--- config.mk ---
export PLATFORM = asap7
export DESIGN_NAME = c16_mem_arbiter_flat
export DESIGN_NICKNAME = d
export VERILOG_FILES = /design/src/rtl/c16_mem_arbiter_if.sv /design/src/rtl/c16_mem_arbiter.sv /design/src/flat_wrapper.sv
export SDC_FILE = /design/constraint.sdc
export NUM_CORES = 1
export LEC_CHECK = 0
export ABC_AREA = 0
export BUFFER_PORTS_ARGS = -buffer_cell BUFx2_ASAP7_75t_R
export CAP_MARGIN = 20
export CORE_UTILIZATION = 54
export CORNER = BC
export CTS_CLUSTER_SIZE = 40
export DETAILED_ROUTE_END_ITERATION = 10
export GPL_TIMING_DRIVEN = 0
export PLACE_DENSITY_LB_ADDON = 0.25
export SETUP_SLACK_MARGIN = 50.0
export SLEW_MARGIN = 20
export SYNTH_ARGS = -nofsm -noshare
export SYNTH_HDL_FRONTEND = slang
export SYNTH_SLANG_ARGS = --single-unit
--- constraint.sdc ---
# times in ps, capacitances in fF
create_clock -name CLK28 -period 170 [get_ports CLK28]
set_input_delay 42.5 -clock CLK28 [delete_from_list [all_inputs] [get_ports CLK28]]
set_output_delay 42.5 -clock CLK28 [all_outputs]
set_load 0.5 [all_outputs]
--- src/rtl/c16_mem_arbiter_if.sv ---
// Bus bundle for c16_mem_arbiter: C16 core side, loader channel and external memory port.
interface c16_mem_arbiter_if #(parameter int ADDR_W = 18);
  logic              c16_strobe;
  logic [15:0]       c16_addr;
  logic              c16_rnw;
  logic [7:0]        c16_dout;
  logic              c16_cs_ram;
  logic              c16_cs0;
  logic              c16_cs1;
  logic [7:0]        c16_din;
  logic              inwait;
  logic              dl_wr;
  logic [ADDR_W-1:0] dl_addr;
  logic [7:0]        dl_data;
  logic              dl_ack;
  logic              mem_req;
  logic              mem_we;
  logic [ADDR_W-1:0] mem_addr;
  logic [7:0]        mem_wdata;
  logic [7:0]        mem_rdata;
  logic              mem_ready;
  logic              timeout_err;

  modport master (
    input  c16_strobe, c16_addr, c16_rnw, c16_dout, c16_cs_ram, c16_cs0, c16_cs1,
    input  dl_wr, dl_addr, dl_data, mem_rdata, mem_ready,
    output c16_din, inwait, dl_ack, mem_req, mem_we, mem_addr, mem_wdata, timeout_err
  );

  modport slave (
    output c16_strobe, c16_addr, c16_rnw, c16_dout, c16_cs_ram, c16_cs0, c16_cs1,
    output dl_wr, dl_addr, dl_data, mem_rdata, mem_ready,
    input  c16_din, inwait, dl_ack, mem_req, mem_we, mem_addr, mem_wdata, timeout_err
  );
endinterface

--- src/rtl/c16_mem_arbiter.sv ---
// Shares one memory port between C16 bus and loader; one access in flight, mem_req held until mem_ready or TIMEOUT.
// Optional C16_ROM_WP_EN: C16 writes to the cs0/cs1 ROM windows complete internally without a memory access.
module c16_mem_arbiter #(
  parameter int ADDR_W      = 18,
  parameter int TIMEOUT     = 15,
  parameter int STALL_LIMIT = 4
) (
  input logic CLK28,
  input logic RESET,
  c16_mem_arbiter_if.master bus
);

  localparam int WD_W = $clog2(TIMEOUT + 1);
  localparam int ST_W = $clog2(STALL_LIMIT + 1);

  typedef enum logic [1:0] {IDLE, C16_ACC, DL_ACC} state_t;
  state_t state, state_n;

  logic              map_vld;
  logic [ADDR_W-1:0] map_addr;
  logic              cap;
  logic              pend_vld;
  logic              pend_rnw;
  logic              pend_clr;
  logic              pend_wp;
  logic [ADDR_W-1:0] pend_addr;
  logic [7:0]        pend_data;
  logic [WD_W-1:0]   wd, wd_n;
  logic [ST_W-1:0]   stall, stall_n;
  logic              mem_req_n, mem_we_n, dl_ack_n, terr_n;
  logic [ADDR_W-1:0] mem_addr_n;
  logic [7:0]        mem_wdata_n, din_n;

  always_comb begin
    map_vld = bus.c16_cs_ram | bus.c16_cs0 | bus.c16_cs1;
    if (bus.c16_cs_ram)   map_addr = ADDR_W'(bus.c16_addr);
    else if (bus.c16_cs0) map_addr = ADDR_W'({3'b100, bus.c16_addr[14:0]});
    else                  map_addr = ADDR_W'({3'b110, bus.c16_addr[14:0]});
  end

  assign cap        = bus.c16_strobe & map_vld;
  assign bus.inwait = (stall == ST_W'(STALL_LIMIT));

  // The slot is freed when its access launches, so a strobe arriving during that access stays queued.
  always_ff @(posedge CLK28) begin
    if (RESET) begin
      pend_vld  <= 1'b0;
      pend_rnw  <= 1'b0;
      pend_addr <= '0;
      pend_data <= '0;
    end else if (cap) begin
      pend_vld  <= 1'b1;
      pend_rnw  <= bus.c16_rnw;
      pend_addr <= map_addr;
      pend_data <= bus.c16_dout;
    end else if (pend_clr) begin
      pend_vld  <= 1'b0;
    end
  end

`ifdef C16_ROM_WP_EN
  always_ff @(posedge CLK28) begin
    if (RESET)    pend_wp <= 1'b0;
    else if (cap) pend_wp <= ~bus.c16_cs_ram & ~bus.c16_rnw;
  end
`else
  assign pend_wp = 1'b0;
`endif

  always_comb begin
    state_n     = state;
    mem_req_n   = bus.mem_req;
    mem_we_n    = bus.mem_we;
    mem_addr_n  = bus.mem_addr;
    mem_wdata_n = bus.mem_wdata;
    din_n       = bus.c16_din;
    dl_ack_n    = 1'b0;
    terr_n      = 1'b0;
    pend_clr    = 1'b0;
    wd_n        = '0;
    if (bus.c16_strobe) din_n = 8'hFF;
    case (state)
      IDLE: begin
        if (bus.dl_wr && (bus.inwait || !pend_vld)) begin
          state_n     = DL_ACC;
          mem_req_n   = 1'b1;
          mem_we_n    = 1'b1;
          mem_addr_n  = bus.dl_addr;
          mem_wdata_n = bus.dl_data;
        end else if (pend_vld) begin
          pend_clr = 1'b1;
          if (pend_wp) begin
            din_n = 8'hFF;
          end else begin
            state_n     = C16_ACC;
            mem_req_n   = 1'b1;
            mem_we_n    = ~pend_rnw;
            mem_addr_n  = pend_addr;
            mem_wdata_n = pend_data;
          end
        end
      end
      C16_ACC, DL_ACC: begin
        wd_n = wd + 1'b1;
        if (bus.mem_ready) begin
          state_n   = IDLE;
          mem_req_n = 1'b0;
          wd_n      = '0;
          if (state == C16_ACC) din_n = bus.mem_we ? 8'hFF : bus.mem_rdata;
          else                  dl_ack_n = 1'b1;
        end else if (wd == WD_W'(TIMEOUT - 1)) begin
          state_n   = IDLE;
          mem_req_n = 1'b0;
          wd_n      = '0;
          terr_n    = 1'b1;
          if (state == C16_ACC) din_n = 8'hFF;
        end
      end
      default: state_n = IDLE;
    endcase
  end

  // Counts loader wait cycles; saturates at STALL_LIMIT, which is what raises inwait.
  always_comb begin
    stall_n = stall;
    if (state == DL_ACC && bus.mem_ready)
      stall_n = '0;
    else if (bus.dl_wr && state != DL_ACC && state_n != DL_ACC && !bus.inwait)
      stall_n = stall + 1'b1;
  end

  always_ff @(posedge CLK28) begin
    if (RESET) begin
      state           <= IDLE;
      wd              <= '0;
      stall           <= '0;
      bus.mem_req     <= 1'b0;
      bus.mem_we      <= 1'b0;
      bus.mem_addr    <= '0;
      bus.mem_wdata   <= '0;
      bus.c16_din     <= 8'hFF;
      bus.dl_ack      <= 1'b0;
      bus.timeout_err <= 1'b0;
    end else begin
      state           <= state_n;
      wd              <= wd_n;
      stall           <= stall_n;
      bus.mem_req     <= mem_req_n;
      bus.mem_we      <= mem_we_n;
      bus.mem_addr    <= mem_addr_n;
      bus.mem_wdata   <= mem_wdata_n;
      bus.c16_din     <= din_n;
      bus.dl_ack      <= dl_ack_n;
      bus.timeout_err <= terr_n;
    end
  end

endmodule

--- src/flat_wrapper.sv ---
// flat-port wrapper written by rule: the top's interface ports become plain ports
module c16_mem_arbiter_flat 
#(
  parameter int ADDR_W      = 18,
  parameter int TIMEOUT     = 15,
  parameter int STALL_LIMIT = 4
)
  (CLK28, RESET, bus_c16_strobe, bus_c16_addr, bus_c16_rnw, bus_c16_dout, bus_c16_cs_ram, bus_c16_cs0, bus_c16_cs1, bus_dl_wr, bus_dl_addr, bus_dl_data, bus_mem_rdata, bus_mem_ready, bus_c16_din, bus_inwait, bus_dl_ack, bus_mem_req, bus_mem_we, bus_mem_addr, bus_mem_wdata, bus_timeout_err);
  c16_mem_arbiter_if #(.ADDR_W(ADDR_W)) bus_i ();
  input logic CLK28;
  input logic RESET;
  input wire logic [$bits(bus_i.c16_strobe)-1:0] bus_c16_strobe;
  input wire logic [$bits(bus_i.c16_addr)-1:0] bus_c16_addr;
  input wire logic [$bits(bus_i.c16_rnw)-1:0] bus_c16_rnw;
  input wire logic [$bits(bus_i.c16_dout)-1:0] bus_c16_dout;
  input wire logic [$bits(bus_i.c16_cs_ram)-1:0] bus_c16_cs_ram;
  input wire logic [$bits(bus_i.c16_cs0)-1:0] bus_c16_cs0;
  input wire logic [$bits(bus_i.c16_cs1)-1:0] bus_c16_cs1;
  input wire logic [$bits(bus_i.dl_wr)-1:0] bus_dl_wr;
  input wire logic [$bits(bus_i.dl_addr)-1:0] bus_dl_addr;
  input wire logic [$bits(bus_i.dl_data)-1:0] bus_dl_data;
  input wire logic [$bits(bus_i.mem_rdata)-1:0] bus_mem_rdata;
  input wire logic [$bits(bus_i.mem_ready)-1:0] bus_mem_ready;
  output wire logic [$bits(bus_i.c16_din)-1:0] bus_c16_din;
  output wire logic [$bits(bus_i.inwait)-1:0] bus_inwait;
  output wire logic [$bits(bus_i.dl_ack)-1:0] bus_dl_ack;
  output wire logic [$bits(bus_i.mem_req)-1:0] bus_mem_req;
  output wire logic [$bits(bus_i.mem_we)-1:0] bus_mem_we;
  output wire logic [$bits(bus_i.mem_addr)-1:0] bus_mem_addr;
  output wire logic [$bits(bus_i.mem_wdata)-1:0] bus_mem_wdata;
  output wire logic [$bits(bus_i.timeout_err)-1:0] bus_timeout_err;
  assign bus_i.c16_strobe = bus_c16_strobe;
  assign bus_i.c16_addr = bus_c16_addr;
  assign bus_i.c16_rnw = bus_c16_rnw;
  assign bus_i.c16_dout = bus_c16_dout;
  assign bus_i.c16_cs_ram = bus_c16_cs_ram;
  assign bus_i.c16_cs0 = bus_c16_cs0;
  assign bus_i.c16_cs1 = bus_c16_cs1;
  assign bus_i.dl_wr = bus_dl_wr;
  assign bus_i.dl_addr = bus_dl_addr;
  assign bus_i.dl_data = bus_dl_data;
  assign bus_i.mem_rdata = bus_mem_rdata;
  assign bus_i.mem_ready = bus_mem_ready;
  assign bus_c16_din = bus_i.c16_din;
  assign bus_inwait = bus_i.inwait;
  assign bus_dl_ack = bus_i.dl_ack;
  assign bus_mem_req = bus_i.mem_req;
  assign bus_mem_we = bus_i.mem_we;
  assign bus_mem_addr = bus_i.mem_addr;
  assign bus_mem_wdata = bus_i.mem_wdata;
  assign bus_timeout_err = bus_i.timeout_err;
  c16_mem_arbiter #(.ADDR_W(ADDR_W), .TIMEOUT(TIMEOUT), .STALL_LIMIT(STALL_LIMIT)) u_core (.CLK28(CLK28), .RESET(RESET), .bus(bus_i));
endmodule
Yosys cells after proc, flatten, opt, wreduce, memory -nomap -nowiden
Cells that the tools add are included.
- add/subtract/negate cells: 2
- eq/ne operators: 8
- muxes and demuxes: 32
- bitwise operators: 6
- reduce and logical (&&, ||, !) cells: 19
- operators with widths (operator ; number):
    8-bit two-way mux ; 9
    18-bit two-way mux ; 3
    17-bit two-way mux ; 1
    1-bit two-way mux ; 13
    2-bit two-way mux ; 4
    2-bit nonzero test ; 3
    3-bit OR reduction ; 2
    1-bit logical AND ; 5
    4-bit by 1-bit adder with 4-bit output (second input constant) ; 1
    4-bit == test (second input constant) ; 1
    2-bit inequality test (second input constant) ; 2
    2-bit case mux with 2 select lines ; 1
    2-bit OR reduction ; 2
    4-bit OR reduction ; 1
    3-bit by 1-bit adder with 3-bit output (second input constant) ; 1
    3-bit == test (second input constant) ; 1
    3-bit by 1-bit inequality test with 1-bit output (second input constant) ; 1
    3-bit by 2-bit inequality test with 1-bit output (second input constant) ; 1
    1-bit NOT ; 3
    3-bit AND reduction ; 1
    2-bit by 1-bit == test with 1-bit output (second input constant) ; 1
    2-bit == test (second input constant) ; 1
    1-bit logical NOT ; 2
    2-bit logical NOT ; 1
    5 further kinds ; 6
- register bits: 75
- output and inout port bits: 39

Logic depth before layout (Yosys ltp)
- depth in word-level cells: 8
- mapped depth: 6
- depth with buffers taken out: 4

Least setup slack after synthesis
No wires, ideal clock.
- kind: input to register
- start point: in bus_dl_wr
- end point: reg u_core.pend_vld
- arrival: 141.7 ps
- required time: 157.3 ps
- setup slack: 15.6 ps
- stages: 6
- path buffers: 2
- cell sequence: BUFx6f > NAND2x1 > OA31x2 > BUFx6f > AND4x1 > AOI211x1
- longest elaborated chain between the ends: 4
- RTL lines (element ; line ; text):
    start: declaration ; flat_wrapper.sv:19 ; input wire logic [$bits(bus_i.dl_wr)-1:0] bus_dl_wr;
    1-bit logical AND ; c16_mem_arbiter.sv:84 ; if (bus.dl_wr && (bus.inwait || !pend_vld)) begin
    1-bit two-way mux ; c16_mem_arbiter.sv:84 ;
    1-bit two-way mux ; c16_mem_arbiter.sv:82 ; case (state)
    2-bit nonzero test (no line) ; -- ;
    end signal: assignment ; c16_mem_arbiter.sv:47 ; pend_vld <= 1'b0;
    end signal: assignment ; c16_mem_arbiter.sv:52 ; pend_vld <= 1'b1;
    end signal: assignment ; c16_mem_arbiter.sv:57 ; pend_vld <= 1'b0;
    end: declaration ; c16_mem_arbiter.sv:22 ; logic pend_vld;
Every way passes these cells.
A chain may end at the register's enable or synchronous reset.

Worst setup path in the final report
- start point: reg u_core.stall[2]
- end point: out bus_inwait
- longest elaborated chain between the ends: 1
- RTL lines (element ; line ; text):
    start: declaration ; c16_mem_arbiter.sv:29 ; logic [ST_W-1:0] stall, stall_n;
    start signal: assignment ; c16_mem_arbiter.sv:147 ; stall <= stall_n;
    3-bit == test ; c16_mem_arbiter.sv:42 ; assign bus.inwait = (stall == ST_W'(STALL_LIMIT));
    end: declaration ; flat_wrapper.sv:25 ; output wire logic [$bits(bus_i.inwait)-1:0] bus_inwait;
Every way passes these cells.

==> flow_metrics.env <==
export IMPL_dieArea_sq_um=141.5
export IMPL_yosys_warnings=1
export IMPL_finalNetCount=643
export IMPL_start_util_pct=55.36
export IMPL_layout_common_cells="BUFx3, BUFx2, INVx1"
export IMPL_skew_ps=4.164
export IMPL_worst_setup_path_end_kind="output port"
export IMPL_die_height_microns=11.90
export IMPL_layout_drive_gt1_share_pct=53.70
export IMPL_path_max_fanout=2
export IMPL_wl_m4_microns=112
export IMPL_area_growth_pct=37.05
export IMPL_synthesis_instances=394
export IMPL_syn_avg_cell_area_sq_um=0.1342
export IMPL_rsz0062_at_grt="yes"
export IMPL_drc=0
export IMPL_ctsLongestPathBuffers=2
export IMPL_tightest_slew_ps=42.15
export IMPL_fp_coreArea_sq_um=95.53
export IMPL_cts_buffers=9
export IMPL_grt_use_total_pct=10.60
export IMPL_die_x_microns=11.90
export IMPL_synth_cell_type_count=29
export IMPL_max_slew_margin_rel_pct=86.83
export IMPL_drv_cap=0
export IMPL_power_per_cell_area_nw_per_um2=22870
export IMPL_violations="setup timing"
export IMPL_ys_seq_area_share_pct=41.36
export IMPL_p_leak_nw=47.10
export IMPL_crit_type="flip-flop to output port"
export IMPL_finish_utilization_pct=75.87
export IMPL_num_fill_cells=477
export IMPL_crit_family="flip-flops"
export IMPL_diodes=0
export IMPL_finalMaxSlewViolations=0
export IMPL_dr_total_vias=4300
export IMPL_wire_per_inst_microns=1.894
export IMPL_hold_path_endpoint="u_core.bus.dl_ack"
export IMPL_htreeDepth=3
export IMPL_totalWireLength_mm=1.237
export IMPL_worstHoldPathCells=2
export IMPL_pin_count=106
export IMPL_cts_sinks=75
export IMPL_gp_congestion=0.5333
export IMPL_synth_seq_cells=75
export IMPL_worstRegToRegCells=7
export IMPL_crit_arrival_ps=132
export IMPL_start_kind="flip-flop"
export IMPL_dr_wl_m3_microns=597
export IMPL_cts_tree="done"
export IMPL_post_route_period_util_pct=102.9
export IMPL_setup_viol=1
export IMPL_dp_hpwl_microns=817.9
export IMPL_syn_area_sq_um=52.88
export IMPL_drtIter0Drc=78
export IMPL_clockRootBuffer="BUFx2"
export IMPL_status="complete, but fails checks"
export IMPL_clk_pin_slew_ps=25
export IMPL_hp_class="input port to flip-flop"
export IMPL_cts_hold_buf=0
export IMPL_max_freq_mhz=5719
export IMPL_final_common_cell="BUFx3"
export IMPL_period_minus_slack_ps=174.9
export IMPL_min_from="bus_mem_ready"
export IMPL_rr_startpoint="u_core.stall[2]"
export IMPL_portBuffers=105
export IMPL_grt_pass1_wl_mm=1.877
export IMPL_globalRouteOverflowTotal=0
export IMPL_crit_slowest_cell="DFFHQNx1"
export IMPL_syn_num_nets=461
export IMPL_dr_pass1_iters=3
export IMPL_fp_row_count=36
export IMPL_max_stage_delay_ps=46
export IMPL_cp_required_ps=128
export IMPL_critPathBufInv=2
export IMPL_grt_pass1_vias=4196
export IMPL_grt_max_degree=12
export IMPL_fin_cells=653
export IMPL_insertion_delay_ps=47
export IMPL_finalWorstSetupSlack_ps=-4.854
export IMPL_hold_viol=0
export IMPL_peakVddDrop_v=0.007492
export IMPL_rrSetupSlack_ps=7
export IMPL_path_cells="INVx2 > AND3x1 > BUFx3"
export IMPL_drt_m2_wl_microns=438
export IMPL_reg2reg_to="u_core.bus.mem_wdata[5]"
export IMPL_drt_antenna_violating_nets=0
export IMPL_viasPerCell=6.585
export IMPL_dp_cells=571
-- cell usage after synthesis --
| cell | n | area, sq um |
|---|---|---|
| AND2x2 | 6 | 0.5249 |
| AND3x1 | 6 | 0.5249 |
| AND4x1 | 3 | 0.3062 |
| AO21x1 | 28 | 2.449 |
| AO221x1 | 1 | 0.1458 |
| AO31x2 | 3 | 0.6998 |
| AO32x1 | 9 | 1.050 |
| AOI211x1 | 1 | 0.1750 |
| AOI21x1 | 1 | 0.1166 |
| AOI221x1 | 28 | 5.715 |
| BUFx2 | 13 | 0.9477 |
| BUFx3 | 5 | 0.4374 |
| BUFx4f | 1 | 0.1166 |
| BUFx6f | 10 | 1.458 |
| DFFHQNx1 | 75 | 21.87 |
| INVx1 | 86 | 3.762 |
| INVx2 | 1 | 0.05832 |
| NAND2x1 | 31 | 2.712 |
| NAND2x2 | 10 | 1.458 |
| NOR2x1 | 7 | 0.6124 |
| OA211x2 | 28 | 3.266 |
| OA21x2 | 28 | 2.858 |
| OA31x2 | 1 | 0.2187 |
| OAI21x1 | 2 | 0.2333 |
| OR3x1 | 4 | 0.3499 |
| OR4x1 | 1 | 0.1021 |
| OR5x1 | 2 | 0.2333 |
| XNOR2x2 | 1 | 0.1604 |
| XOR2x2 | 2 | 0.3208 |
-- stage by stage --
step	power [mW]	TNS, ps	hold slack [ps]	area [sq um]	setup WS, ps
6_report	1.658	-4.854	11.41	72.48	-4.854
3_5_place_dp	1.171	-53.07	42.23	63.48	-5.383
3_3_place_gp	1.167	-39.43	42.11	63.48	-5.187
5_1_grt	1.699	-10.89	7.657	72.48	-10.89
4_1_cts	1.633	-2.891	9.886	71.22	-2.891
2_1_floorplan	1.068	0	40.66	53.73	18.05
-- cells by family (layout without fill, tap and decap cells) --
| family | Yosys count | count (layout) | synth area share (%) |
|---|---|---|---|
| AND/OR/NAND/NOR | 70 | 70 | 12.90 |
| XOR/XNOR | 3 | 3 | 0.9098 |
| AO/OA/AOI/OAI | 130 | 130 | 32.01 |
| flip-flops | 75 | 75 | 41.36 |
| buffers and inverters | 116 | 303 | 12.82 |
-- sequential cells by signal (all words and copies together) (netlist names), 2 cells and up --
register and cells:
u_core.pend_data 8, u_core.bus.mem_addr 18, u_core.bus.c16_din 8, u_core.stall 3, u_core.wd 4, u_core.pend_addr 18, u_core.bus.mem_wdata 8, u_core.state 2
-- report_power, final --
| group | leakage (nW) | internal [mW] | total, mW | switching [mW] |
|---|---|---|---|---|
| sequential | 11.9 | 0.735 | 0.767 | 0.0329 |
| clock | 0.930 | 0.157 | 0.389 | 0.232 |
| combinational | 34.3 | 0.292 | 0.502 | 0.210 |
-- per-layer routing --
metal	GRT usage, %	part of all wire (%)	vias up
M1	-	-	1696
M2	22.09	35	2265
M3	21.85	48	254
M4	2.574	9.1	83
M5	5.361	7.1	2
M6	0	0	0
M7	0	0	-
-- worst reg2reg max path: cells and delay by family, from the launching register on --
kind                   cells  stage delay (ps)
AOI/OAI and AO/OA          3               51
buffers and inverters      4               54
DFF                        1               46
-- timing repair --
| action | in CTS | in global routing |
|---|---|---|
| cloned | 5 | 1 |
| gates resized for setup | 71 | 8 |
| setup buffers | 49 | 11 |
| pin swaps | 54 | 9 |
| endpoints found under the setup margin | 85 | 86 |
-- how the worst max path moves through the flow --
stage	endpoint	startpoint	slack, ps	cells past startpoint
final	bus_inwait	u_core.stall[2]	-5	3
after global routing	bus_inwait	u_core.stall[2]	-11	3
after CTS	bus_inwait	u_core.stall[2]	-3	3
after detailed placement	u_core.pend_vld	bus_dl_wr	-5	7
after global placement	u_core.pend_vld	bus_dl_wr	-5	7
after floorplan	u_core.bus.c16_din[0]	u_core.wd[0]	18	6
-- area by class of cell --
cell class | instances | area (sq um) | area share, %
multi-input combinational | 203 | 24.51 | 33.82
sequential | 75 | 21.90 | 30.22
timing repair buffer | 171 | 14.94 | 20.62
inverter | 87 | 4.024 | 5.552
buffer | 29 | 3.630 | 5.009
tap | 72 | 2.100 | 2.897
clock buffer | 15 | 1.298 | 1.790
clock inverter | 1 | 0.07290 | 0.1006
Power figures use the tool's default switching activity.
